==> src/rtl/itof.sv <==
// Three-stage elastic int32 -> float32 converter, round to nearest even.
// Stage 1 takes the magnitude, stage 2 normalises, stage 3 rounds and packs.
module itof #(
  parameter bit SIGNED = 1'b1
) (
  input  logic        clk,
  input  logic        rstn,
  input  logic        in_valid,
  output logic        in_ready,
  input  logic [31:0] input_a,
  output logic        out_valid,
  input  logic        out_ready,
  output logic [31:0] output_a
);

  logic        s1_valid_reg, s2_valid_reg, s3_valid_reg;
  logic        s1_load, s2_load, s3_load;

  logic        s1_sign_reg, s1_zero_reg;
  logic [31:0] s1_mag_reg;
  logic        s2_sign_reg, s2_zero_reg;
  logic [30:0] s2_norm_reg;
  logic [7:0]  s2_exp_reg;
  logic [31:0] s3_result_reg;

  logic        s1_sign_next;
  logic [31:0] s1_mag_next;
  logic [4:0]  lz;
  logic [30:0] s2_norm_next;
  logic [7:0]  s2_exp_next;
  logic        round_up;
  logic [30:0] rounded;
  logic [31:0] s3_result_next;

  // A stage loads when it is empty or its contents move on this cycle.
  assign s3_load  = !s3_valid_reg | out_ready;
  assign s2_load  = !s2_valid_reg | s3_load;
  assign s1_load  = !s1_valid_reg | s2_load;
  assign in_ready = rstn & s1_load;

  assign out_valid = s3_valid_reg;
  assign output_a  = s3_result_reg;

  assign s1_sign_next = SIGNED & input_a[31];
  assign s1_mag_next  = s1_sign_next ? (~input_a + 32'd1) : input_a;

  // Highest set bit wins; a zero magnitude leaves lz at 0 and is masked later.
  always_comb begin
    lz = 5'd0;
    for (int i = 0; i < 32; i++) begin
      if (s1_mag_reg[i]) lz = 5'(31 - i);
    end
  end

  // Bit 31 of the normalised value is the implicit one and is not stored.
  assign s2_norm_next = 31'(s1_mag_reg << lz);
  assign s2_exp_next  = 8'd158 - {3'b000, lz};

  assign round_up = s2_norm_reg[7] & ((|s2_norm_reg[6:0]) | s2_norm_reg[8]);
  // A mantissa carry-out ripples straight into the exponent field.
  assign rounded  = {s2_exp_reg, s2_norm_reg[30:8]} + {30'd0, round_up};
  assign s3_result_next = s2_zero_reg ? 32'd0 : {s2_sign_reg, rounded};

  always_ff @(posedge clk) begin
    if (!rstn) begin
      s1_valid_reg  <= 1'b0;
      s2_valid_reg  <= 1'b0;
      s3_valid_reg  <= 1'b0;
      s1_sign_reg   <= 1'b0;
      s1_zero_reg   <= 1'b0;
      s1_mag_reg    <= 32'd0;
      s2_sign_reg   <= 1'b0;
      s2_zero_reg   <= 1'b0;
      s2_norm_reg   <= 31'd0;
      s2_exp_reg    <= 8'd0;
      s3_result_reg <= 32'd0;
    end else begin
      if (s1_load) s1_valid_reg <= in_valid;
      if (s2_load) s2_valid_reg <= s1_valid_reg;
      if (s3_load) s3_valid_reg <= s2_valid_reg;

      if (s1_load && in_valid) begin
        s1_sign_reg <= s1_sign_next;
        s1_zero_reg <= (s1_mag_next == 32'd0);
        s1_mag_reg  <= s1_mag_next;
      end
      if (s2_load && s1_valid_reg) begin
        s2_sign_reg <= s1_sign_reg;
        s2_zero_reg <= s1_zero_reg;
        s2_norm_reg <= s2_norm_next;
        s2_exp_reg  <= s2_exp_next;
      end
      if (s3_load && s2_valid_reg) begin
        s3_result_reg <= s3_result_next;
      end
    end
  end

endmodule

==> config.mk <==
export PLATFORM = ihp-sg13g2
export DESIGN_NAME = itof
export DESIGN_NICKNAME = d
export VERILOG_FILES = /design/src/rtl/itof.sv
export SDC_FILE = /design/constraint.sdc
export NUM_CORES = 1
export LEC_CHECK = 0
export BUFFER_PORTS_ARGS = -buffer_cell sg13g2_buf_2
export CAP_MARGIN = 5
export CORE_UTILIZATION = 56
export CTS_CLUSTER_DIAMETER = 40
export DETAILED_ROUTE_END_ITERATION = 6
export PLACE_DENSITY = 0.77
export SYNTH_ARGS = -nofsm -noshare
export SYNTH_HDL_FRONTEND = slang
export SYNTH_SLANG_ARGS = --single-unit
==> constraint.sdc <==
create_clock -name clk -period 1.77 [get_ports clk]
set_clock_uncertainty 0.05 [all_clocks]
set_input_delay 0.2655 -clock clk [delete_from_list [all_inputs] [get_ports clk]]
set_output_delay 0.2655 -clock clk [all_outputs]
set_load 0.005 [all_outputs]
### After elaboration in Yosys (flattened, before gate mapping)

Index checks and enable logic that the tools add are counted.

* bits in registers: 110
* bits of input ports: 36
* output and inout port bits: 34
* word-level logic and storage cells: 64

* $add $sub $neg: 3
* shifts and indexed selects: 1
* muxes and demuxes: 34
* bitwise logic cells: 7
* reduce and logical (&&, ||, !) cells: 8

Operators with widths (count)
* 2-to-1 mux 5 bit: 32
* 2-to-1 mux 32 bit: 2
* adder 32 x 1 -> 32 bit, second input constant: 1
* zero test 32 bit: 1
* NOT 32 bit: 1
* left shift 32 x 5 -> 31 bit: 1
* adder 31 x 1 -> 31 bit: 1
* subtractor 8 x 5 -> 8 bit, first input constant: 1
* OR reduction 7 bit: 1
* bitwise OR 1 bit: 4
* logical AND 1 bit: 3
* zero test 1 bit: 3
* AND 1 bit: 2

### Depth between registers and ports, before layout

Gate-level depths: netlist of the first run.

* depth in word-level cells: 33
* mapped depth: 14
* gate-level depth less buffers: 9

### Worst setup path after synthesis of the first run

No wires, ideal clock.

* path kind: register to register
* from: register s2_norm_reg[8]
* to: register s3_result_reg[21], in the netlist output_a[21]
* library setup time: 128 ps
* data arrival time: 1710 ps
* required time: 1592 ps
* slack: -118 ps
* cell stages (with the launch flop): 13
* buffers on the path: 3
* clock period less this slack: 1888 ps
* path through: dfrbpq_1 -> and4_1 -> buf_2 -> and4_1 -> buf_2 -> and4_1 -> nand4_1 -> nor2_2 -> and4_1 -> buf_8 -> nand4_1 -> xor2_1 -> o21ai_1

* longest elaborated chain between the ends: 4

Ends and longest elaborated chain
* from (decl): line 22 `logic [30:0] s2_norm_reg;`
* from (signal assigned): line 90 `s2_norm_reg <= s2_norm_next;`
* bitwise OR 1 bit: line 59 `assign round_up = s2_norm_reg[7] & ((|s2_norm_reg[6:0]) | s2_norm_reg[8]);`
* AND 1 bit: line 59
* adder 31 x 1 -> 31 bit (*): line 61 `assign rounded = {s2_exp_reg, s2_norm_reg[30:8]} + {30'd0, round_up};`
* 2-to-1 mux 32 bit (*): line 62 `assign s3_result_next = s2_zero_reg ? 32'd0 : {s2_sign_reg, rounded};`
* to (signal assigned): line 94 `s3_result_reg <= s3_result_next;`
* to (decl): line 24 `logic [31:0] s3_result_reg;`

Every way passes the cells marked *; elsewhere a longest branch is shown, timed or not.
A chain may end at the register's enable or synchronous reset.

### Worst setup path after layout of the first run

* from: register s1_mag_reg[1]
* to: register s2_norm_reg[21]

* longest elaborated chain between the ends: 32

Ends and longest elaborated chain
* from (decl): line 20 `logic [31:0] s1_mag_reg;`
* from (signal assigned): line 85 `s1_mag_reg <= s1_mag_next;`
* 2-to-1 mux 5 bit (31 in series): line 51 `if (s1_mag_reg[i]) lz = 5'(31 - i);`
* left shift 32 x 5 -> 31 bit (*): line 56 `assign s2_norm_next = 31'(s1_mag_reg << lz);`

Marks and branches as above.

==> results of run 1 <==
## Yosys cell counts, types with 2 or more instances
cell	number	area share
nor2_1	120	0.058
dfrbpq_1	109	0.36
o21ai_1	106	0.064
nand2_1	97	0.047
buf_1	68	0.033
a21oi_1	61	0.037
and2_1	40	0.024
a22oi_1	39	0.028
nor3_1	39	0.024
mux2_1	31	0.038
xor2_1	31	0.030
inv_1	29	0.011
xnor2_1	29	0.028
a221oi_1	27	0.026
nand2b_1	24	0.015
a21o_1	21	0.018
nand3_1	21	0.013
buf_2	19	0.012
buf_4	16	0.016
mux4_1	14	0.036
nor4_1	13	0.0095
or2_1	12	0.0073
nand4_1	10	0.0073
and3_1	9	0.0077
and4_1	9	0.0087
nor2b_1	9	0.0055
buf_8	7	0.011
or3_1	7	0.0060
or4_1	6	0.0058
a21oi_2	3	0.0029
nor4_2	3	0.0044
mux2_2	2	0.0027
nor2_2	2	0.0015
## repair_timing
item                       4_1_cts  5_1_grt
pin swaps                       52       48
hold buffers                     0        0
setup endpoints to repair       35       47
gates resized for setup         64       71
gates cloned                     0        0
setup buffers                   23       31
## where the power goes
| part | switching (mW) | internal, mW |
|---|---|---|
| clock network | 0.739 | 1.44 |
| registers | 0.0855 | 3.50 |
| logic | 1.11 | 1.11 |
| total | 1.94 | 6.05 |
## stage by stage
stage | util | TNS (ns) | power [mW]
3_3_place_gp | 0.689 | -3.37 | 5.40
3_5_place_dp | 0.689 | -4.75 | 5.44
4_1_cts | 0.741 | -1.52 | 7.77
2_1_floorplan | - | -0.0214 | 4.82
5_1_grt | 0.762 | -7.68 | 8.31
6_report | 0.762 | -3.30 | 7.98
## cell families (layout without fill, tap and decap cells)
kind of cell / after synthesis / after routing / share of synthesized area
AND/OR/NAND/NOR: 423 / 423 / 0.246
other: 1 / 109 / 0.000486
XOR/XNOR: 60 / 60 / 0.0583
AO/OA/AOI/OAI: 257 / 257 / 0.177
buffers and inverters: 140 / 496 / 0.0848
flip-flops: 109 / 109 / 0.357
multiplexers: 47 / 47 / 0.0760
## layout make-up
type | instances | share of cell area
clock inverter | 3 | 0.000830
multi-input combinational | 787 | 0.437
clock buffer | 29 | 0.0425
inverter | 29 | 0.00802
tie | 109 | 0.0402
sequential | 109 | 0.273
timing repair buffer | 435 | 0.199
## worst register-to-register path: cells and delay by family, from the launching register on
kind            cells  stage delay (ns)
simple gates        3             0.42
buf+inv             3             0.38
flops               1             0.20
compound gates      5             0.64
mux                 1             0.14
## metal layers
metal   share of wire  GRT usage
Metal5        0.00095          0
Metal4          0.098    0.00846
Metal3           0.40      0.177
Metal2           0.50      0.322
## final timing paths
kind | start | to | slack, ns
worst max-delay path | s1_mag_reg[1] | s2_norm_reg[21] | -0.19
worst min-delay path | in_valid | s1_valid_reg | 0.11
worst max register to register | s1_mag_reg[1] | s2_norm_reg[21] | -0.19
worst min register to register | output_a[20] | output_a[20] | 0.24
==> flow_metrics.tcl, run 1 <==
set metrics [dict create \
    arrival_ns 2.08 \
    reg2reg_depth 12 \
    most-common-layout-cells "279 x buf_1, 133 x buf_2, 110 x nor2_1" \
    hold_depth 3 \
    setup_violations 32 \
    crit_cells 12 \
    ir_drop_mv 20.2 \
    drv_slew 0 \
    dp_hpwl_mm 28.1 \
    start_util 0.578 \
    seq_area_frac_synth 0.357 \
    maxCapViolations 0 \
    clkTransAtPathRegs_ns 0.03 \
    setup_ws_ns -0.191 \
    critPathKind "register to register" \
    dr_wl_metal4_mm 3.59 \
    placed_cell_area_mm2 0.0178 \
    drv_fanout 1 \
    hold_viol_final 0 \
    crit_required_ns 1.89 \
    synth_ff_type "dfrbpq_1" \
    finalCriticalPeriod_ns 1.96 \
    final_common_cell "buf_1" \
    synth_cells 1037 \
    path_max_fanout 8 \
    synth_seq_cells 109 \
    dr_wl_metal3_mm 14.7 \
    viasPerCell 6.06 \
    die_width_um 198 \
    dp_cells 1423 \
    syn_area_mm2 0.0149 \
    vias 9092 \
    worst_setup_path_end_kind "register" \
    hold_ws_ns 0.109 \
    io_buffers 69 \
    n_antenna_cell 0 \
    clock_sinks 109 \
    area_growth_pct 31.7 \
    grt_util_all_layers 0.123 \
    final_cells 1501 \
    wl_mm 36.8 \
    drc 0 \
    antenna_found_initial 0 \
    wl_per_cell_um 24.5 \
    std_cell_rows 42 \
    clk_path_buf_depth 2 \
    grt_pass1_vias 8726 \
    fill_cells 1168 \
    drt_first_iter_violations 748 \
    overflow 0 \
    ys_warn_count 1 \
    core_area_mm2 0.0258 \
    power.density_mw_per_mm2 406 \
    yosysUniqueCellTypes 37 \
    tap_cells 0 \
    grt_start_max_net_pins 17 \
    outcome "complete, but fails checks" \
    htree_levels 4 \
    cp.buffers_inverters 3 \
    hold_class "input port to register" \
    multi_input_area_mm2 0.00859 \
    drt.antenna.violating_nets 0 \
    drive_gt1_frac 0.177 \
    crit_chain "nand2b_1 -> a221oi_1 -> or4_1 -> a21o_1 -> buf_2 -> buf_1 -> nand3_1 -> buf_1 -> a21oi_1 -> mux2_1 -> a21oi_1 -> a221oi_1" \
    area.sequential_mm2 0.00537 \
    relSlewSlack 0.854 \
    startpoint_type "register" \
    io_pins 70 \
    rsz0062_at_grt "true" \
    cts-buffers-inserted 17 \
    critical-path-max-stage-delay_ns 0.20 \
    dr.pass1.iters 7 \
    place_congestion 0.599 \
    cp_slowest_cell "dfrbpq_2" \
    critPathTopFamily "compound AO/OA/AOI/OAI gates" \
    tightestPinTransition_ns 0.366 \
    synth.avg_cell_area_um2 14.4 \
    cts_tree "done" \
    dieArea_mm2 0.0393 \
    finalNetCount 1524 \
    violations "max-fanout violations, negative setup slack" \
    place_ws_ns -0.235 \
    finalCritPeriodShare 1.11 \
    die_h_um 198 \
    p_leak_nw 512 \
    drt-metal2-wl_mm 18.4 \
    fmax_mhz 510 \
    fin_area_mm2 0.0197 \
    ctsRootBufferMaster "buf_8" \
    grt_pass1_wl_mm 56.6 \
    clk_latency_ns 0.32 \
]
Power figures use the tool's default switching activity.
==> run 2, diff against run 1 <==
--- a/config.mk
+++ b/config.mk
@@ -7,6 +7,7 @@
 export LEC_CHECK = 0
 export BUFFER_PORTS_ARGS = -buffer_cell sg13g2_buf_2
 export CAP_MARGIN = 5
+export CORE_ASPECT_RATIO = 1.25
 export CORE_UTILIZATION = 56
 export CTS_CLUSTER_DIAMETER = 40
 export DETAILED_ROUTE_END_ITERATION = 6
==> run 2 against run 1 <==
The run still ends with max-fanout violations, negative setup slack unresolved. Hold slack improved by 0.011 ns. Critical path type unchanged. Cell count decreased by 0.27%. Design area decreased by 2.0%. Highest routed layer unchanged. First-iteration DRC count increased by 2.4%.
==> flow_metrics.tcl, run 2 (synthesis gave the netlist of run 1 again) <==
set metrics [dict create \
    fin_area_mm2 0.0193 \
    place_congestion 0.560 \
    p_sw_frac 0.243 \
    hold_start "in_valid" \
    area_growth_pct 29.1 \
    io_buffers 69 \
    drv_slew 0 \
    worst_setup_path_end_kind "register" \
    hold_ws_ns 0.120 \
    drive_gt1_frac 0.148 \
    grt_util_all_layers 0.121 \
    final_common_cell "buf_1" \
    p_int_mw 5.93 \
    fmax_mhz 515 \
    die_h_um 218 \
    dieArea_mm2 0.0394 \
    outcome "complete, but fails checks" \
    violations "max-fanout violations, negative setup slack" \
    finalNetCount 1520 \
    clkTransAtPathRegs_ns 0.03 \
    arrival_ns 2.05 \
    grt_pass1_wl_mm 55.8 \
    cp_slowest_cell "or4_1" \
    hold_class "input port to register" \
    final_util 0.746 \
    dr.pass1.iters 5 \
    io_pins 70 \
    ctsRootBufferMaster "buf_8" \
    cts-buffers-inserted 17 \
    grt_pass1_vias 8527 \
    hold_viol_final 0 \
    drv_fanout 1 \
    power.density_mw_per_mm2 407 \
    crit_required_ns 1.88 \
    maxCapViolations 0 \
    overflow 0 \
    drt_first_iter_violations 766 \
    start_util 0.578 \
    setup_ws_ns -0.171 \
    placed_cell_area_mm2 0.0179 \
    wl_per_cell_um 24.1 \
    clk_latency_ns 0.31 \
    core_area_mm2 0.0258 \
    p_switching_mw 1.91 \
    n_antenna_cell 0 \
    vias 9085 \
    p_clk_frac 0.280 \
    p_leak_nw 526 \
    rsz0062_at_grt "true" \
    die_width_um 181 \
    finalPower_mw 7.84 \
    p_seq_frac 0.458 \
    critPathKind "register to register" \
    viasPerCell 6.07 \
    ir_drop_mv 17.3 \
    wl_mm 36.1 \
    tap_cells 0 \
    clock_sinks 109 \
    drt.antenna.violating_nets 0 \
    final_cells 1497 \
    startpoint_type "register" \
    finalCriticalPeriod_ns 1.94 \
    setup_violations 30 \
    htree_levels 4 \
    critical-path-max-stage-delay_ns 0.22 \
    timing.rr.start "s1_mag_reg[19]" \
    dp_hpwl_mm 28.5 \
    finalCritPeriodShare 1.10 \
    std_cell_rows 47 \
    crit_chain "buf_2 -> or4_1 -> o21ai_1 -> a21o_1 -> a21o_2 -> buf_8 -> a22oi_1 -> a221oi_1 -> buf_2 -> buf_1 -> a21o_1 -> o21ai_1 -> a221oi_1" \
    power_frac_comb 0.262 \
    tightestPinTransition_ns 0.336 \
    crit_start "s1_mag_reg[19]" \
    dp_cells 1433 \
    grt_start_max_net_pins 17 \
    antenna_found_initial 0 \
    relSlewSlack 0.866 \
    path_max_fanout 5 \
    drc 0 \
    cts_tree "done" \
    clk_path_buf_depth 2 \
    most-common-layout-cells "298 x buf_1, 123 x buf_2, 113 x nor2_1" \
]
## run 2: power groups by stage
stage          clock network, mW  logic (mW)  registers [mW]
2_1_floorplan                  0        1.25            3.57
3_3_place_gp                   0        1.83            3.60
3_5_place_dp                   0        1.86            3.61
4_1_cts                     2.23        1.94            3.59
5_1_grt                     2.32        2.20            3.60
6_report                    2.20        2.05            3.59
## run 2: worst max-delay path: cells and delay by family, from the launching register on
| family | cells | cell delay, ns |
|---|---|---|
| buffers and inverters | 4 | 0.37 |
| AOI/OAI and AO/OA | 8 | 0.96 |
| and+or+nand+nor | 1 | 0.22 |
| DFF | 1 | 0.20 |
## run 2: cell type report
class,count,area (um^2)
tie,109,791
fill,1222,6560
clock buffer,29,836
sequential,109,5370
clock inverter,3,16.3
inverter,29,158
timing repair buffer,431,3630
multi-input combinational,787,8480
## run 2: final timing paths
kind / end / slack, ns / cells after the start
worst max register to register: s2_norm_reg[21] / -0.17 / 13
worst min-delay path: s1_valid_reg / 0.12 / 3
worst max-delay path: s2_norm_reg[21] / -0.17 / 13
worst min register to register: output_a[28] / 0.23 / 2
## run 2: layer usage
layer	GRT usage	wire [um]
Metal5	0	95
Metal4	0.0276	4710
Metal3	0.154	13200
Metal2	0.324	18100
## run 2: repair_timing
item                                    in CTS  in global routing
setup buffers                               18                 20
pin swaps                                   32                 36
hold buffers                                 0                  0
endpoints found under the setup margin      34                 47
gates cloned                                 0                  0
gates resized for setup                     42                 37
## run 2: per-stage QoR
stage          worst slack (ns)  setup TNS (ns)
3_5_place_dp             -0.202           -3.91
5_1_grt                  -0.280           -7.03
6_report                 -0.171           -2.71
2_1_floorplan           -0.0214         -0.0214
3_3_place_gp             -0.177           -2.79
4_1_cts                 -0.0920           -1.15
==> run 3, diff against run 2 <==
--- a/config.mk
+++ b/config.mk
@@ -12,6 +12,7 @@
 export CTS_CLUSTER_DIAMETER = 40
 export DETAILED_ROUTE_END_ITERATION = 6
 export PLACE_DENSITY = 0.77
+export REMOVE_ABC_BUFFERS = 1
 export SYNTH_ARGS = -nofsm -noshare
 export SYNTH_HDL_FRONTEND = slang
 export SYNTH_SLANG_ARGS = --single-unit
==> run 3 against run 2 <==
The flow still finishes with violations (max-fanout violations, negative setup slack). Via count is 0.92% higher. Cell count is 1.4% lower. Die area stayed put. Fmax is 2.5% lower. Hold slack better by 0.0029 ns. Sequential power hardly changed. Highest routed layer unchanged. Critical endpoint is now s2_norm_reg[29]. Global-route usage is 0.32 points lower. Non-clock buffer count is 9 lower. Routed wire length hardly changed. Sequential share of layout area is 0.12 points lower. Register-to-register slack worse by 0.05 ns.
==> flow_metrics.tcl, run 3 (synthesis gave the netlist of run 1 again) <==
set metrics [dict create \
    wl_per_cell_um 24.5 \
    crit_end "s2_norm_reg[29]" \
    final_cells 1476 \
    clock_sinks 109 \
    clk_path_buf_depth 2 \
    setup_ws_ns -0.222 \
    p_clk_frac 0.269 \
    area_growth_pct 29.8 \
    clk_latency_ns 0.30 \
    reg2reg_to "s2_norm_reg[29]" \
    p_sw_frac 0.244 \
    dp_cells 1413 \
    grt_pass1_wl_mm 54.5 \
    dr_wl_metal3_mm 13.2 \
    rrSetupSlack_ns -0.22 \
    crit_chain "nand2b_1 -> a221oi_1 -> or4_1 -> buf_1 -> a21oi_2 -> buf_1 -> buf_8 -> o21ai_1 -> nand2_1 -> a221oi_1 -> or3_1 -> a21oi_1" \
    drt.antenna.violating_nets 0 \
    crit_required_ns 1.90 \
    io_buffers 69 \
    crit_start "s1_mag_reg[1]" \
    rsz0062_at_grt "true" \
    arrival_ns 2.12 \
    grt_start_max_net_pins 17 \
    dr_wl_metal4_mm 4.08 \
    cp.buffers_inverters 3 \
    grt_util_all_layers 0.117 \
    power_frac_comb 0.270 \
    p_int_mw 5.89 \
    drt_first_iter_violations 792 \
    n_antenna_cell 0 \
    grt_pass1_vias 8458 \
    die_h_um 218 \
    viasPerCell 6.21 \
    htree_levels 4 \
    outcome "complete, but fails checks" \
    ir_drop_mv 10.4 \
    io_pins 70 \
    drc 0 \
    overflow 0 \
    drv_slew 0 \
    hold_class "input port to register" \
    timing.rr.start "s1_mag_reg[1]" \
    antenna_found_initial 0 \
    place_congestion 0.566 \
    critPathKind "register to register" \
    wl_mm 36.1 \
    p_leak_nw 533 \
    cp_slowest_cell "a221oi_1" \
    critPathTopFamily "compound AO/OA/AOI/OAI gates" \
    maxCapViolations 0 \
    fmax_mhz 502 \
    p_switching_mw 1.90 \
    tap_cells 0 \
    core_area_mm2 0.0258 \
    p_seq_frac 0.461 \
    drt-metal2-wl_mm 18.8 \
    most-common-layout-cells "269 x buf_1, 124 x buf_2, 110 x nor2_1" \
    power.density_mw_per_mm2 402 \
    vias 9169 \
    start_util 0.578 \
    cts_tree "done" \
    finalCritPeriodShare 1.13 \
    worst_setup_path_end_kind "register" \
    die_width_um 181 \
    dp_hpwl_mm 27.4 \
    finalNetCount 1511 \
    finalCriticalPeriod_ns 1.99 \
    dieArea_mm2 0.0394 \
    std_cell_rows 47 \
    drive_gt1_frac 0.169 \
    reg2reg_depth 12 \
    drv_fanout 1 \
    violations "max-fanout violations, negative setup slack" \
    tightestPinTransition_ns 0.361 \
    ctsRootBufferMaster "buf_8" \
    finalPower_mw 7.79 \
    relSlewSlack 0.856 \
    critical-path-max-stage-delay_ns 0.29 \
    clkTransAtPathRegs_ns 0.03 \
    path_max_fanout 5 \
    final_common_cell "buf_1" \
    dr.pass1.iters 5 \
    fill_cells 1156 \
    hold_viol_final 0 \
    setup_tns_ns -2.97 \
    startpoint_type "register" \
    cts-buffers-inserted 17 \
    hold_depth 3 \
    setup_violations 30 \
    crit_cells 12 \
]
==> run 3: changes by cell type in the layout (fill, tap and decap cells not counted), moves of 6 or more <==
cell | previous run | this run
nor4_2 | 7 | 13
nor4_1 | 9 | 3
buf_1 | 298 | 269
nand2_1 | 93 | 86
buf_8 | 14 | 21
nand2_2 | 4 | 11
==> run 3: worst min-delay path by stage <==
| stage | startpoint | endpoint | slack (ns) |
|---|---|---|---|
| after global routing | in_valid | s1_valid_reg | 0.11 |
| after detailed placement | output_a[11] | output_a[11] | 0.23 |
| after floorplan | output_a[27] | output_a[27] | 0.22 |
| final | in_valid | s1_valid_reg | 0.12 |
| after CTS | in_valid | s1_valid_reg | 0.11 |
| after global placement | output_a[26] | output_a[26] | 0.22 |
==> run 3: repair_timing <==
action                                  4_1_cts  5_1_grt
hold buffers                                  0        0
resized for setup                            45       76
endpoints found under the setup margin       43       48
pin swaps                                    34       58
setup buffers                                16       32
==> run 3: metrics by stage <==
stage	hold WS (ns)	setup slack [ns]	instance area, um^2	util
after floorplan	0.220	-0.584	14600	-
after global placement	0.224	-0.179	17700	0.687
after detailed placement	0.228	-0.283	17700	0.687
after CTS	0.106	-0.0878	18800	0.729
after global routing	0.105	-0.311	19400	0.750
final	0.123	-0.222	19400	0.750
==> run 3: routing by layer <==
metal | share of wire | vias to the layer above | track usage
Metal1 | - | 4483 | -
Metal2 | 0.52 | 4147 | 0.326
Metal3 | 0.37 | 533 | 0.150
Metal4 | 0.11 | 6 | 0.0160
Metal5 | 0.0017 | - | 0
==> run 3: final cells by class <==
cell class,instances,area (um^2),area share
tie,109,791,0.0408
sequential,109,5370,0.277
inverter,29,160,0.00824
clock buffer,17,749,0.0387
clock inverter,3,16.3,0.000842
multi-input combinational,787,8590,0.443
timing repair buffer,422,3710,0.191
==> run 3: power by group through the flow <==
stage / Combinational [mW] / Clock (mW) / Sequential (mW)
finish: 2.10 / 2.10 / 3.59
detailed placement: 1.82 / 0 / 3.61
global placement: 1.79 / 0 / 3.60
global route: 2.26 / 2.21 / 3.60
floorplan: 1.05 / 0 / 3.62
CTS: 1.91 / 2.12 / 3.58
==> run 3: worst reg2reg max path: cells and delay by family (launching register included) <==
| family | cells | stage delay [ns] |
|---|---|---|
| flip-flops | 1 | 0.19 |
| AND/OR/NAND/NOR | 4 | 0.57 |
| buffers and inverters | 3 | 0.27 |
| AO/OA/AOI/OAI | 5 | 0.77 |
